### config.mk
export PLATFORM = asap7
export DESIGN_NAME = video_stream_tx
export DESIGN_NICKNAME = d
export VERILOG_FILES = /design/src/rtl/video_stream_tx.sv
export SDC_FILE = /design/constraint.sdc
export NUM_CORES = 1
export LEC_CHECK = 0
export BUFFER_PORTS_ARGS = -buffer_cell BUFx2_ASAP7_75t_R
export CAP_MARGIN = 20
export CORE_MARGIN = 2
export CORE_UTILIZATION = 25
export CORNER = BC
export CTS_CLUSTER_SIZE = 28
export DETAILED_ROUTE_END_ITERATION = 6
export PLACE_DENSITY = 0.42
export SETUP_SLACK_MARGIN = 10.0
export SYNTH_ARGS = -nofsm -noshare
export SYNTH_HDL_FRONTEND = slang
export SYNTH_SLANG_ARGS = --single-unit
### constraint.sdc
# times in ps, capacitances in fF
create_clock -name clk -period 360 [get_ports clk]
set_input_delay 72 -clock clk [delete_from_list [all_inputs] [get_ports clk]]
set_output_delay 72 -clock clk [all_outputs]
set_load 1 [all_outputs]
### src/rtl/video_stream_tx.sv
// video_stream_tx: drives an upstream valid/ready pixel stream out as raster
// video timing (hs/vs/de/rgb) with active line/column indices. A slot is never
// stalled: a missing pixel goes out black and raises a sticky underflow flag.
// Misplaced start-of-frame markers raise a sticky sof_err flag.
module video_stream_tx #(
  parameter int H_ACTIVE = 1280,
  parameter int H_FP     = 110,
  parameter int H_SYNC   = 40,
  parameter int H_BP     = 220,
  parameter int V_ACTIVE = 720,
  parameter int V_FP     = 5,
  parameter int V_SYNC   = 5,
  parameter int V_BP     = 20,
  parameter bit HS_POL   = 1'b1,
  parameter bit VS_POL   = 1'b1
) (
  input  logic        clk,
  input  logic        rst,
  input  logic        enable,
  input  logic        pix_valid,
  output logic        pix_ready,
  input  logic        pix_sof,
  input  logic [23:0] pix_data,
  input  logic        clear_err,
  output logic        hs,
  output logic        vs,
  output logic        de,
  output logic [7:0]  rgb_r,
  output logic [7:0]  rgb_g,
  output logic [7:0]  rgb_b,
  output logic [11:0] line_counter,
  output logic [11:0] column_counter,
  output logic        frame_done,
  output logic        underflow,
  output logic        sof_err
);

  localparam int H_TOTAL = H_ACTIVE + H_FP + H_SYNC + H_BP;
  localparam int V_TOTAL = V_ACTIVE + V_FP + V_SYNC + V_BP;

  localparam logic [11:0] H_LAST    = 12'(H_TOTAL - 1);
  localparam logic [11:0] V_LAST    = 12'(V_TOTAL - 1);
  localparam logic [11:0] H_ACT     = 12'(H_ACTIVE);
  localparam logic [11:0] V_ACT     = 12'(V_ACTIVE);
  localparam logic [11:0] HS_START  = 12'(H_ACTIVE + H_FP);
  localparam logic [11:0] HS_END    = 12'(H_ACTIVE + H_FP + H_SYNC);
  localparam logic [11:0] VS_START  = 12'(V_ACTIVE + V_FP);
  localparam logic [11:0] VS_END    = 12'(V_ACTIVE + V_FP + V_SYNC);

  typedef enum logic [1:0] {IDLE, RUN, STOPPING} state_t;

  state_t      state, state_nxt;
  logic [11:0] h_cnt, v_cnt;
  logic        running, active, at_last, at_origin, in_hsync, in_vsync, accept;

  logic        hs_p1, vs_p1, de_p1, frame_done_p1;
  logic [23:0] rgb_p1;
  logic [11:0] line_p1, column_p1;

  // Sync output level for a given region membership and polarity.
  function automatic logic sync_level(input logic in_region, input logic pol);
    return in_region ? pol : ~pol;
  endfunction

  assign running   = (state != IDLE);
  assign active    = (h_cnt < H_ACT) && (v_cnt < V_ACT);
  assign at_last   = (h_cnt == H_LAST) && (v_cnt == V_LAST);
  assign at_origin = (h_cnt == 12'd0) && (v_cnt == 12'd0);
  assign in_hsync  = (h_cnt >= HS_START) && (h_cnt < HS_END);
  assign in_vsync  = (v_cnt >= VS_START) && (v_cnt < VS_END);
  assign pix_ready = running && active;
  assign accept    = pix_ready && pix_valid;

  // State register.
  always_ff @(posedge clk) begin
    if (rst) state <= IDLE;
    else     state <= state_nxt;
  end

  // Next state: stopping only ever leaves to IDLE on the last slot of a frame.
  always_comb begin
    state_nxt = state;
    case (state)
      IDLE:     if (enable) state_nxt = RUN;
      RUN:      if (!enable) state_nxt = STOPPING;
      STOPPING: begin
        if (enable)       state_nxt = RUN;
        else if (at_last) state_nxt = IDLE;
      end
      default:  state_nxt = IDLE;
    endcase
  end

  // Raster position counters; held at the origin while idle.
  always_ff @(posedge clk) begin
    if (rst || !running) begin
      h_cnt <= '0;
      v_cnt <= '0;
    end else if (h_cnt == H_LAST) begin
      h_cnt <= '0;
      v_cnt <= (v_cnt == V_LAST) ? 12'd0 : v_cnt + 12'd1;
    end else begin
      h_cnt <= h_cnt + 12'd1;
    end
  end

  // Stage p1: registered timing, pixel and index outputs.
  always_ff @(posedge clk) begin
    if (rst) begin
      hs_p1         <= ~HS_POL;
      vs_p1         <= ~VS_POL;
      de_p1         <= 1'b0;
      rgb_p1        <= '0;
      line_p1       <= '0;
      column_p1     <= '0;
      frame_done_p1 <= 1'b0;
    end else begin
      hs_p1         <= sync_level(running && in_hsync, HS_POL);
      vs_p1         <= sync_level(running && in_vsync, VS_POL);
      de_p1         <= pix_ready;
      rgb_p1        <= accept ? pix_data : 24'd0;
      line_p1       <= pix_ready ? v_cnt : 12'd0;
      column_p1     <= pix_ready ? h_cnt : 12'd0;
      frame_done_p1 <= running && at_last;
    end
  end

  // Sticky error flags; a new event in the clearing cycle keeps the flag set.
  always_ff @(posedge clk) begin
    if (rst) begin
      underflow <= 1'b0;
      sof_err   <= 1'b0;
    end else begin
      if (pix_ready && !pix_valid) underflow <= 1'b1;
      else if (clear_err)          underflow <= 1'b0;
      if (accept && (pix_sof != at_origin)) sof_err <= 1'b1;
      else if (clear_err)                   sof_err <= 1'b0;
    end
  end

  assign hs             = hs_p1;
  assign vs             = vs_p1;
  assign de             = de_p1;
  assign rgb_r          = rgb_p1[23:16];
  assign rgb_g          = rgb_p1[15:8];
  assign rgb_b          = rgb_p1[7:0];
  assign line_counter   = line_p1;
  assign column_counter = column_p1;
  assign frame_done     = frame_done_p1;

endmodule
# After elaboration in Yosys (flattened, before gate mapping)
# Cells that the tools add are included.
[word_totals] reg_bits=80 input_bits=30 wordCells=66 out_inout_bits=55
[classes] n_reduce_logical=25 n_addsub=2 mux=11 magnitude_cmp=6 eq_ne=8 bitwise_logic=2
[ops] cell="$add 12x1->12 const B" n=2
[ops] cell="$logic_not 12->1" n=2
[ops] cell="$lt 12x10->1 const B" n=2
[ops] cell="$lt 12x11->1 const B" n=2
[ops] cell="$eq 12x10->1 const B" n=1
[ops] cell="$eq 12x11->1 const B" n=1
[ops] cell="$ge 12x10->1 const B" n=1
[ops] cell="$ge 12x11->1 const B" n=1
[ops] cell="$logic_and 1x1->1" n=12
[ops] cell="$mux 12" n=1
[ops] cell="$mux 2" n=4
[ops] cell="$pmux 2 s3" n=1
[ops] cell="$reduce_bool 2->1" n=3
[ops] cell="$reduce_or 2->1" n=3
[ops] cell="$mux 1" n=5
[ops] cell="$ne 2x2->1 const B" n=2
[ops] cell="$ne 3x3->1 const B" n=1
[ops] cell="$reduce_and 3->1" n=1
[ops] cell="$eq 2x1->1 const B" n=1
[ops] cell="$eq 2x2->1 const B" n=1
[ops] cell="$logic_not 1->1" n=2
[ops] cell="$logic_not 2->1" n=1
[ops] cell="$not 1->1" n=2
[ops] cell="$logic_or 1x1->1" n=1
[ops] cell="$ne 1x1->1" n=1

# Logic depth before layout (Yosys ltp)
# Gate-level depths: netlist of run 1.
[depth] word_depth=6 mapped_depth=7 mapped_depth_nobuf=5

# Worst setup path before layout of run 1
# Ideal clock, no wire load.
[synth_timing] path_type="reg-to-reg" start="register h_cnt[3]" end="register v_cnt[7]" t_arrival_ps=183.2 path_slack_ps=161.4 stages_incl_launch_ff=6 n_path_buf=1 cell_sequence="DFFHQNx1 -> AND5x2 -> AND5x2 -> BUFx6f -> AO31x2 -> AND4x2"
[synth_via] elab_chain_len=1
[synth_rtl] item="start: declaration" line="53" text="logic [11:0] h_cnt, v_cnt;"
[synth_rtl] item="start signal: assignment" line="103" text="h_cnt <= h_cnt + 12'd1;"
[synth_rtl] item="$eq 12x11->1" line="99" text="end else if (h_cnt == H_LAST) begin"
[synth_rtl] item="end signal: assignment" line="101" text="v_cnt <= (v_cnt == V_LAST) ? 12'd0 : v_cnt + 12'd1;"
[synth_rtl] item="end: declaration" line="53"
# No other way between the ends.
# A chain may end at the register's enable or synchronous reset.

# Worst setup path in the final report of run 1
[layout_timing] start="register v_cnt[4]" end="output pix_ready"
[layout_via] elab_chain_len=3
[layout_rtl] item="$lt 12x10->1" line="66" text="assign active = (h_cnt < H_ACT) && (v_cnt < V_ACT);"
[layout_rtl] item="$logic_and 1x1->1" line="66"
[layout_rtl] item="$logic_and 1x1->1" line="71" text="assign pix_ready = running && active;"
[layout_rtl] item="end: declaration" line="21" text="output logic pix_ready,"
# No other way between the ends.

==> results of run 1 <==
## final cells by class
| cell class | count | area (um^2) | area share |
|---|---|---|---|
| clock buffers | 13 | 1.46 | 0.0260 |
| clock inverters | 2 | 0.146 | 0.00260 |
| inverters | 77 | 3.38 | 0.0604 |
| multi-input cells | 177 | 18.4 | 0.329 |
| flip-flops and latches | 80 | 23.3 | 0.417 |
| well taps | 100 | 2.92 | 0.0521 |
| tie cells | 3 | 0.131 | 0.00234 |
| repair buffers | 85 | 6.21 | 0.111 |
## path summary, 6_finish.rpt
check	start	to	slack (ps)	cells after the start
setup reg to reg	h_cnt[8]$_SDFF_PP0_	v_cnt[2]$_SDFFE_PP0P_	111	4
hold reg to reg	v_cnt[8]$_SDFFE_PP0P_	v_cnt[8]$_SDFFE_PP0P_	46	1
hold / removal	enable	state[1]$_SDFFE_PP0P_	30	2
setup / recovery	v_cnt[4]$_SDFFE_PP0P_	pix_ready	91	4
## routing by layer
layer	part of all wire	wire (um)
M7	0	0
M6	0	0
M5	0.045	47
M4	0.086	90
M3	0.42	444
M2	0.45	471
## registers in the layout (all words and copies together), names as in the netlist
signal	cells
rgb_p1	24
line_counter	12
underflow	1
sof_err	1
vs	1
de	1
hs	1
v_cnt	12
column_counter	12
h_cnt	12
state	2
frame_done	1
## power by group through the flow
| stage | Combinational (mW) | Sequential, mW | Clock [mW] |
|---|---|---|---|
| 6_report | 0.0306 | 0.340 | 0.213 |
| 4_1_cts | 0.0312 | 0.340 | 0.220 |
| 3_3_place_gp | 0.0311 | 0.353 | 0 |
| 5_1_grt | 0.0327 | 0.340 | 0.230 |
| 2_1_floorplan | 0.0192 | 0.352 | 0 |
| 3_5_place_dp | 0.0311 | 0.353 | 0 |
## worst max-delay path, stage by stage, from the launching register on
cell      delay [ps]
DFFHQNx1          57
AND2x2            26
OA31x2            21
OA211x2           29
BUFx2             15
## cells in the final DEF (no fill, tap or decap), types with 4 or more instances in the layout
| cell type | instances |
|---|---|
| INVx1 | 76 |
| OA211x2 | 5 |
| OR3x1 | 9 |
| NAND2x1 | 9 |
| DFFHQNx1 | 80 |
| AND3x1 | 43 |
| BUFx2 | 85 |
| BUFx4 | 9 |
| NOR2x1 | 19 |
| AND4x1 | 11 |
| NAND3x1 | 9 |
| AND5x1 | 6 |
| AOI21x1 | 7 |
| AND2x2 | 21 |
| OR2x2 | 4 |
| AO21x1 | 12 |
## through the flow
| step | util | cells | worst slack (ps) |
|---|---|---|---|
| after floorplan | - | 363 | 161 |
| after global placement | 0.295 | 522 | 91.8 |
| after detailed placement | 0.295 | 522 | 89.4 |
| after CTS | 0.304 | 537 | 88.3 |
| after global routing | 0.304 | 537 | 83.7 |
| final | 0.304 | 537 | 91.3 |
## kinds of logic after synthesis
| kind of cell | after synthesis | share of synthesized area |
|---|---|---|
| AO/OA/AOI/OAI | 33 | 0.0816 |
| XOR/XNOR | 4 | 0.0135 |
| buffers and inverters | 103 | 0.118 |
| flip-flops | 80 | 0.493 |
| other | 1 | 0.000924 |
| AND/OR/NAND/NOR | 140 | 0.294 |
==> results.yml, run 1 <==
routing:
  antenna_left: 0
  first_iter_violations: 51
  wl_um: 1050
  wl_per_cell_um: 1.96
  route.detailed.vias_per_inst: 5.75
  dr.pass1.iters: 3
  vias: 3086
  drc_errors: 0
grt:
  use_m3: 0.0703
  grt-ovfl-total: 0
  grt_max_degree: 38
  grt_pass1_vias: 2949
  groute.usage.overall: 0.0406
  top_usage_layer: "M2"
  grt_pass1_wl_um: 1600
  use_m4: 0.0177
  m2_usage: 0.0934
floorplanning:
  pin_count: 85
  die_y_um: 17.8
  fp-row-count: 50
  die-area_um2: 316
  core_area_um2: 184
  start_util: 0.257
  die_w_um: 17.8
logic_synthesis:
  async_flop_share: 0
  synth_area_um2: 47.4
  avgSynthCellArea_um2: 0.131
  ys_warn_count: 1
  synth_most_common_cell: "DFFHQNx1"
  ys_seq_area_frac: 0.493
  synth-main-ff-cell: "DFFHQNx1"
  ys_top_cells_by_count: "DFFHQNx1, INVx1, AND3x1, AND2x2, BUFx2"
  yosys.area.top_type: "DFFHQNx1"
  synth_cells: 361
  synth.top_cell.area_share: 0.493
  synthDistinctLibCells: 33
  synth_top_cells_by_area: "DFFHQNx1, AND3x1, INVx1"
  ys_ff_latch: 80
clocking:
  ctsHoldBuffers: 0
  clock_latency_ps: 47
  clockBufferDepth: 2
  clkSlewWorstSetupHoldPaths_ps: 18
  postCtsSetupBuffers: 0
  cts_tree: "built"
  cts_sinks: 80
  cts_resized: 0
  htreeDepth: 3
  cts_buffers: 9
  cts-root-buf: "BUFx4"
pwr:
  power_uw: 584
  switching_share: 0.227
  leakagePower_nw: 32.5
  ir_drop_mv: 1.80
  intPower_uw: 451
  clkPwrFrac: 0.364
  seq_power_share: 0.583
  switchingPower_uw: 133
  pwr-share-comb: 0.052
  power.density_mw_per_mm2: 10400
timing:
  min_period_ps: 269
  setup_tns_ps: 0
  setup_viol: 0
  maxSlewViolCount: 0
  fmax_mhz: 3720
  rsz0062_at_grt: "false"
  hold_violations: 0
  fin_hold_ws_ps: 30.0
  skew_ps: 2.97
  tightest_slew_ps: 108
  slew_headroom: 0.663
  period_share: 0.746
setup_path:
  startpoint_type: "flop"
  arrival_ps: 197
  end_kind: "output port"
  critPathKind: "flop to output port"
  critPathRequiredTime_ps: 288
  path_max_fanout: 7
placed_design:
  portBuffers: 84
  dpl_cell_area_um2: 54.4
  hpwl_um: 799
  gp_congestion: 0.525
cells_and_area:
  nets: 463
  nFillCells: 862
  antenna_cells: 0
  finish.instance_area_um2: 56.0
  syn2layout_area_growth_pct: 18.2
  drive_gt1_frac: 0.327
outcome:
  status: "complete, no violations"
flow_run:
  maxCapViolations: 0
min_path:
  holdCritPathClass: "input pin to flop"
Power figures use the tool's default switching activity.
==> run 2: changes to the inputs <==
--- a/config.mk
+++ b/config.mk
@@ -12,7 +12,7 @@
 export CORNER = BC
 export CTS_CLUSTER_SIZE = 28
 export DETAILED_ROUTE_END_ITERATION = 6
-export PLACE_DENSITY = 0.42
+export PLACE_DENSITY = 0.43
 export SETUP_SLACK_MARGIN = 10.0
 export SYNTH_ARGS = -nofsm -noshare
 export SYNTH_HDL_FRONTEND = slang
==> constraint.sdc (replaced) <==
# times in ps, capacitances in fF
create_clock -name clk -period 238 [get_ports clk]
set_input_delay 47.6 -clock clk [delete_from_list [all_inputs] [get_ports clk]]
set_output_delay 47.6 -clock clk [all_outputs]
set_load 1 [all_outputs]
==> results.yml, run 2 (synthesis gave the netlist of run 1 again) <==
outcome:
  status: "complete, no violations"
pwr:
  switchingPower_uw: 191
  leakagePower_nw: 35.6
  clkPwrFrac: 0.328
  pwr-share-comb: 0.059
  intPower_uw: 650
  power.density_mw_per_mm2: 14600
  switching_share: 0.227
  power_uw: 840
  ir_drop_mv: 2.81
  seq_power_share: 0.613
floorplanning:
  core_area_um2: 184
  die_w_um: 17.8
  die_y_um: 17.8
  fp-row-count: 50
  pin_count: 85
  die-area_um2: 316
  start_util: 0.257
setup_path:
  arrival_ps: 183
  path_max_fanout: 5
  startpoint: "v_cnt[9]$_SDFFE_PP0P_"
  critPathRequiredTime_ps: 190
  startpoint_type: "flop"
  rr_startpoint: "v_cnt[9]$_SDFFE_PP0P_"
  critPathKind: "flop to output port"
  end_kind: "output port"
  slowest_delay_ps: 50
  slowest_stage: "DFFHQNx2"
  crit_chain: "OR3x1 > OA31x2 > OA211x2 > BUFx3"
timing:
  maxSlewViolCount: 0
  period_share: 0.967
  tightest_slew_ps: 73.6
  setup_viol: 0
  rsz0062_at_grt: "true"
  min_period_ps: 230
  hold_violations: 0
  fmax_mhz: 4340
  skew_ps: 2.83
  slew_headroom: 0.770
placed_design:
  portBuffers: 84
  gp_congestion: 0.539
  dpl_cell_area_um2: 55.9
  hpwl_um: 836
  placed_cells: 538
flow_run:
  maxCapViolations: 0
grt:
  grt_pass1_vias: 2971
  groute.usage.overall: 0.0419
  grt_max_degree: 28
  grt_pass1_wl_um: 1670
  grt-ovfl-total: 0
min_path:
  holdCritPathClass: "input pin to flop"
  min-delay-start: "enable"
routing:
  antenna_left: 0
  vias: 3227
  wl_um: 1090
  route.detailed.vias_per_inst: 5.79
  wl_per_cell_um: 1.95
  dr.pass1.iters: 4
  drc_errors: 0
  first_iter_violations: 105
cells_and_area:
  finish.instance_area_um2: 57.7
  final_cell_mix: "BUFx2, DFFHQNx1, INVx1, AND3x1, BUFx3"
  syn2layout_area_growth_pct: 21.9
  antenna_cells: 0
  final_common_cell: "BUFx2"
  largest_register: "rgb_p1"
  drive_gt1_frac: 0.363
  utilization: 0.313
  largest_reg_flops: 24
  nets: 485
  final-instance-count-excl-fill: 557
clocking:
  cts-root-buf: "BUFx4"
  clock_latency_ps: 48
  cts_sinks: 80
  clkSlewWorstSetupHoldPaths_ps: 18
  cts_buffers: 9
  cts_tree: "built"
  clockBufferDepth: 2
  htreeDepth: 3
## run 2: cell types whose count changed in the layout (fill, tap and decap cells not counted)
cell      before  now
DFFHQNx1      80   77
BUFx3          1   22
INVx3          2    1
BUFx6f         0    2
BUFx12         1    0
DFFHQNx2       0    3
BUFx4f         2    1
## run 2: path summary, 6_finish.rpt
check / endpoint / cells after the start / slack (ps)
hold reg to reg: v_cnt[8]$_SDFFE_PP0P_ / 1 / 46
setup / recovery: pix_ready / 4 / 8
hold / removal: state[1]$_SDFFE_PP0P_ / 2 / 5
setup reg to reg: line_counter[6]$_SDFF_PP0_ / 7 / 38
## run 2: power by group through the flow
stage                     Sequential (mW)  Combinational (mW)  Clock (mW)
after floorplan                     0.533              0.0291           0
after global placement              0.534              0.0500           0
after detailed placement            0.534              0.0498           0
after CTS                           0.515              0.0502       0.284
after global routing                0.514              0.0526       0.299
final                               0.515              0.0494       0.276
## run 2: layer usage
metal  track usage  wire, um
M2           0.105       522
M7               0         0
M6               0         0
M4          0.0180       102
M5          0.0202        44
M3          0.0650       420
## run 2: what timing repair did
action | CTS | global route
setup buffers | 5 | 1
resized for setup | 4 | 0
pin swaps | 2 | 1
hold buffers | 0 | 0
setup endpoints to repair | 1 | 1
## run 2: final cells by class
cell class / count / area (um^2)
fill: 877 / 127
sequential: 80 / 23.4
multi-input combinational: 177 / 18.4
timing repair buffer: 107 / 8.27
inverter: 77 / 3.38
tap: 100 / 2.92
clock buffer: 12 / 1.18
tie: 3 / 0.131
clock inverter: 1 / 0.0729
## run 2: worst max-delay path, delay by kind of cell (launching register included)
kind                   cells  cell delay, ps
and+or+nand+nor            1              25
DFF                        1              50
buffers and inverters      1              14
AOI/OAI and AO/OA          2              45
## run 2: per-stage QoR
stage / setup TNS, ps / setup WS (ps) / hold slack (ps)
2_1_floorplan: 0 / 39.4 / 42.7
3_3_place_gp: 0 / 39.0 / 46.0
3_5_place_dp: 0 / 37.8 / 46.1
4_1_cts: 0 / 3.87 / 3.09
5_1_grt: -0.134 / -0.134 / 1.17
6_report: 0 / 7.81 / 4.61
==> run 3: changes to the inputs <==
--- a/config.mk
+++ b/config.mk
@@ -14,6 +14,7 @@
 export DETAILED_ROUTE_END_ITERATION = 6
 export PLACE_DENSITY = 0.43
 export SETUP_SLACK_MARGIN = 10.0
+export SLEW_MARGIN = 20
 export SYNTH_ARGS = -nofsm -noshare
 export SYNTH_HDL_FRONTEND = slang
 export SYNTH_SLANG_ARGS = --single-unit
==> constraint.sdc (replaced) <==
# times in ps, capacitances in fF
create_clock -name clk -period 238 [get_ports clk]
set_input_delay 11.9 -clock clk [delete_from_list [all_inputs] [get_ports clk]]
set_output_delay 11.9 -clock clk [all_outputs]
set_load 1 [all_outputs]
==> results.yml, run 3 (synthesis gave the netlist of run 1 again) <==
outcome:
  status: "complete, no violations"
setup_path:
  arrival_ps: 248
  critPathRequiredTime_ps: 278
  crit_chain: "AND2x2 > OA31x2 > NAND3x1 > INVx2 > BUFx6f > AND3x1 > BUFx2"
  path_max_fanout: 20
  worst-r2r-cell-count: 7
  slowest_delay_ps: 55
  slowest_stage: "DFFHQNx1"
  end_kind: "flop"
  startpoint_type: "flop"
  critPathKind: "flop to flop"
routing:
  dr.pass1.iters: 4
  drc_errors: 0
  wl_m2_um: 540
  antenna_left: 0
  wl_per_cell_um: 1.82
  vias: 3592
  route.detailed.vias_per_inst: 5.66
  wl_m3_um: 492
  m4WireLength_um: 84
  first_iter_violations: 100
  wl_um: 1160
floorplanning:
  pin_count: 85
  die_w_um: 17.8
  die-area_um2: 316
  die_y_um: 17.8
  core_area_um2: 184
  start_util: 0.257
  fp-row-count: 50
pwr:
  switching_share: 0.235
  power_uw: 888
  power.density_mw_per_mm2: 14000
  intPower_uw: 680
  clkPwrFrac: 0.339
  pwr-share-comb: 0.082
  seq_power_share: 0.579
  ir_drop_mv: 2.55
  leakagePower_nw: 38.9
  switchingPower_uw: 209
grt:
  groute.usage.overall: 0.0451
  m2_usage: 0.106
  top_usage_layer: "M2"
  use_m3: 0.0793
  use_m4: 0.0165
  grt_pass1_vias: 3455
  grt_pass1_wl_um: 1830
  grt_max_degree: 28
  grt-ovfl-total: 0
flow_run:
  maxCapViolations: 0
placed_design:
  portBuffers: 84
  hpwl_um: 857
  preCtsSetupSlack_ps: 33.8
  gp_congestion: 0.543
clocking:
  cts_resized: 0
  postCtsSetupBuffers: 0
  cts_sinks: 80
  cts_buffers: 9
  cts-root-buf: "BUFx4"
  ctsHoldBuffers: 79
  cts_tree: "built"
  htreeDepth: 3
  clkSlewWorstSetupHoldPaths_ps: 17
  clockBufferDepth: 2
  clock_latency_ps: 48
cells_and_area:
  syn2layout_area_growth_pct: 33.7
  largest_reg_flops: 24
  final_common_cell: "BUFx2"
  antenna_cells: 0
  nets: 561
  largest_register: "rgb_p1"
  drive_gt1_frac: 0.450
  final_cell_mix: "BUFx2, DFFHQNx1, INVx1, AND3x1, AND2x2"
timing:
  hold_violations: 0
  period_share: 0.875
  skew_ps: 3.51
  min_period_ps: 208
  slew_headroom: 0.775
  rsz0062_at_grt: "false"
  tightest_slew_ps: 72.0
  setup_viol: 0
  fin_hold_ws_ps: 5.16
  maxSlewViolCount: 0
  setup_tns_ps: 0
  fmax_mhz: 4800
  fin_ws_ps: 29.7
min_path:
  worstHoldPathCells: 5
  holdCritPathClass: "input pin to flop"
## run 3: final timing paths
check | start | end | slack, ps
setup / recovery | v_cnt[5]$_SDFFE_PP0P_ | rgb_p1[22]$_SDFF_PP0_ | 30
hold / removal | enable | state[1]$_SDFFE_PP0P_ | 5
setup reg to reg | v_cnt[5]$_SDFFE_PP0P_ | rgb_p1[22]$_SDFF_PP0_ | 30
hold reg to reg | v_cnt[4]$_SDFFE_PP0P_ | v_cnt[4]$_SDFFE_PP0P_ | 52
## run 3: power groups by stage
stage	logic [mW]	clock network [mW]	registers, mW
after floorplan	0.0291	0	0.533
after detailed placement	0.0500	0	0.534
after CTS	0.0734	0.308	0.515
after global routing	0.0769	0.322	0.514
final	0.0728	0.301	0.515
after global placement	0.0499	0	0.534
## run 3: per-stage QoR
step / utilization / cell area (um^2) / cells
final: 0.343 / 63.3 / 635
after global routing: 0.343 / 63.3 / 635
after CTS: 0.343 / 63.3 / 635
after detailed placement: 0.304 / 56.1 / 541
after global placement: 0.304 / 56.1 / 541
after floorplan: - / 47.4 / 363
## run 3: layout make-up
type                       instances  area, um^2
fill                             869         121
sequential                        80        23.3
multi-input combinational        177        18.4
timing repair buffer             183        13.7
inverter                          77        3.38
tap                              100        2.92
clock buffer                      13        1.30
clock inverter                     2       0.175
tie                                3       0.131
## run 3: worst max-delay path, delay by kind of cell (launching register included)
kind | cells | cell delay (ps)
buf+inv | 3 | 65
flops | 1 | 55
simple gates | 3 | 52
compound gates | 1 | 24
## run 3: per-layer routing
layer,up-vias,part of all wire
M1,1483,-
M2,1903,0.47
M3,169,0.43
M4,37,0.073
M5,0,0.035
M6,0,0
M7,-,0
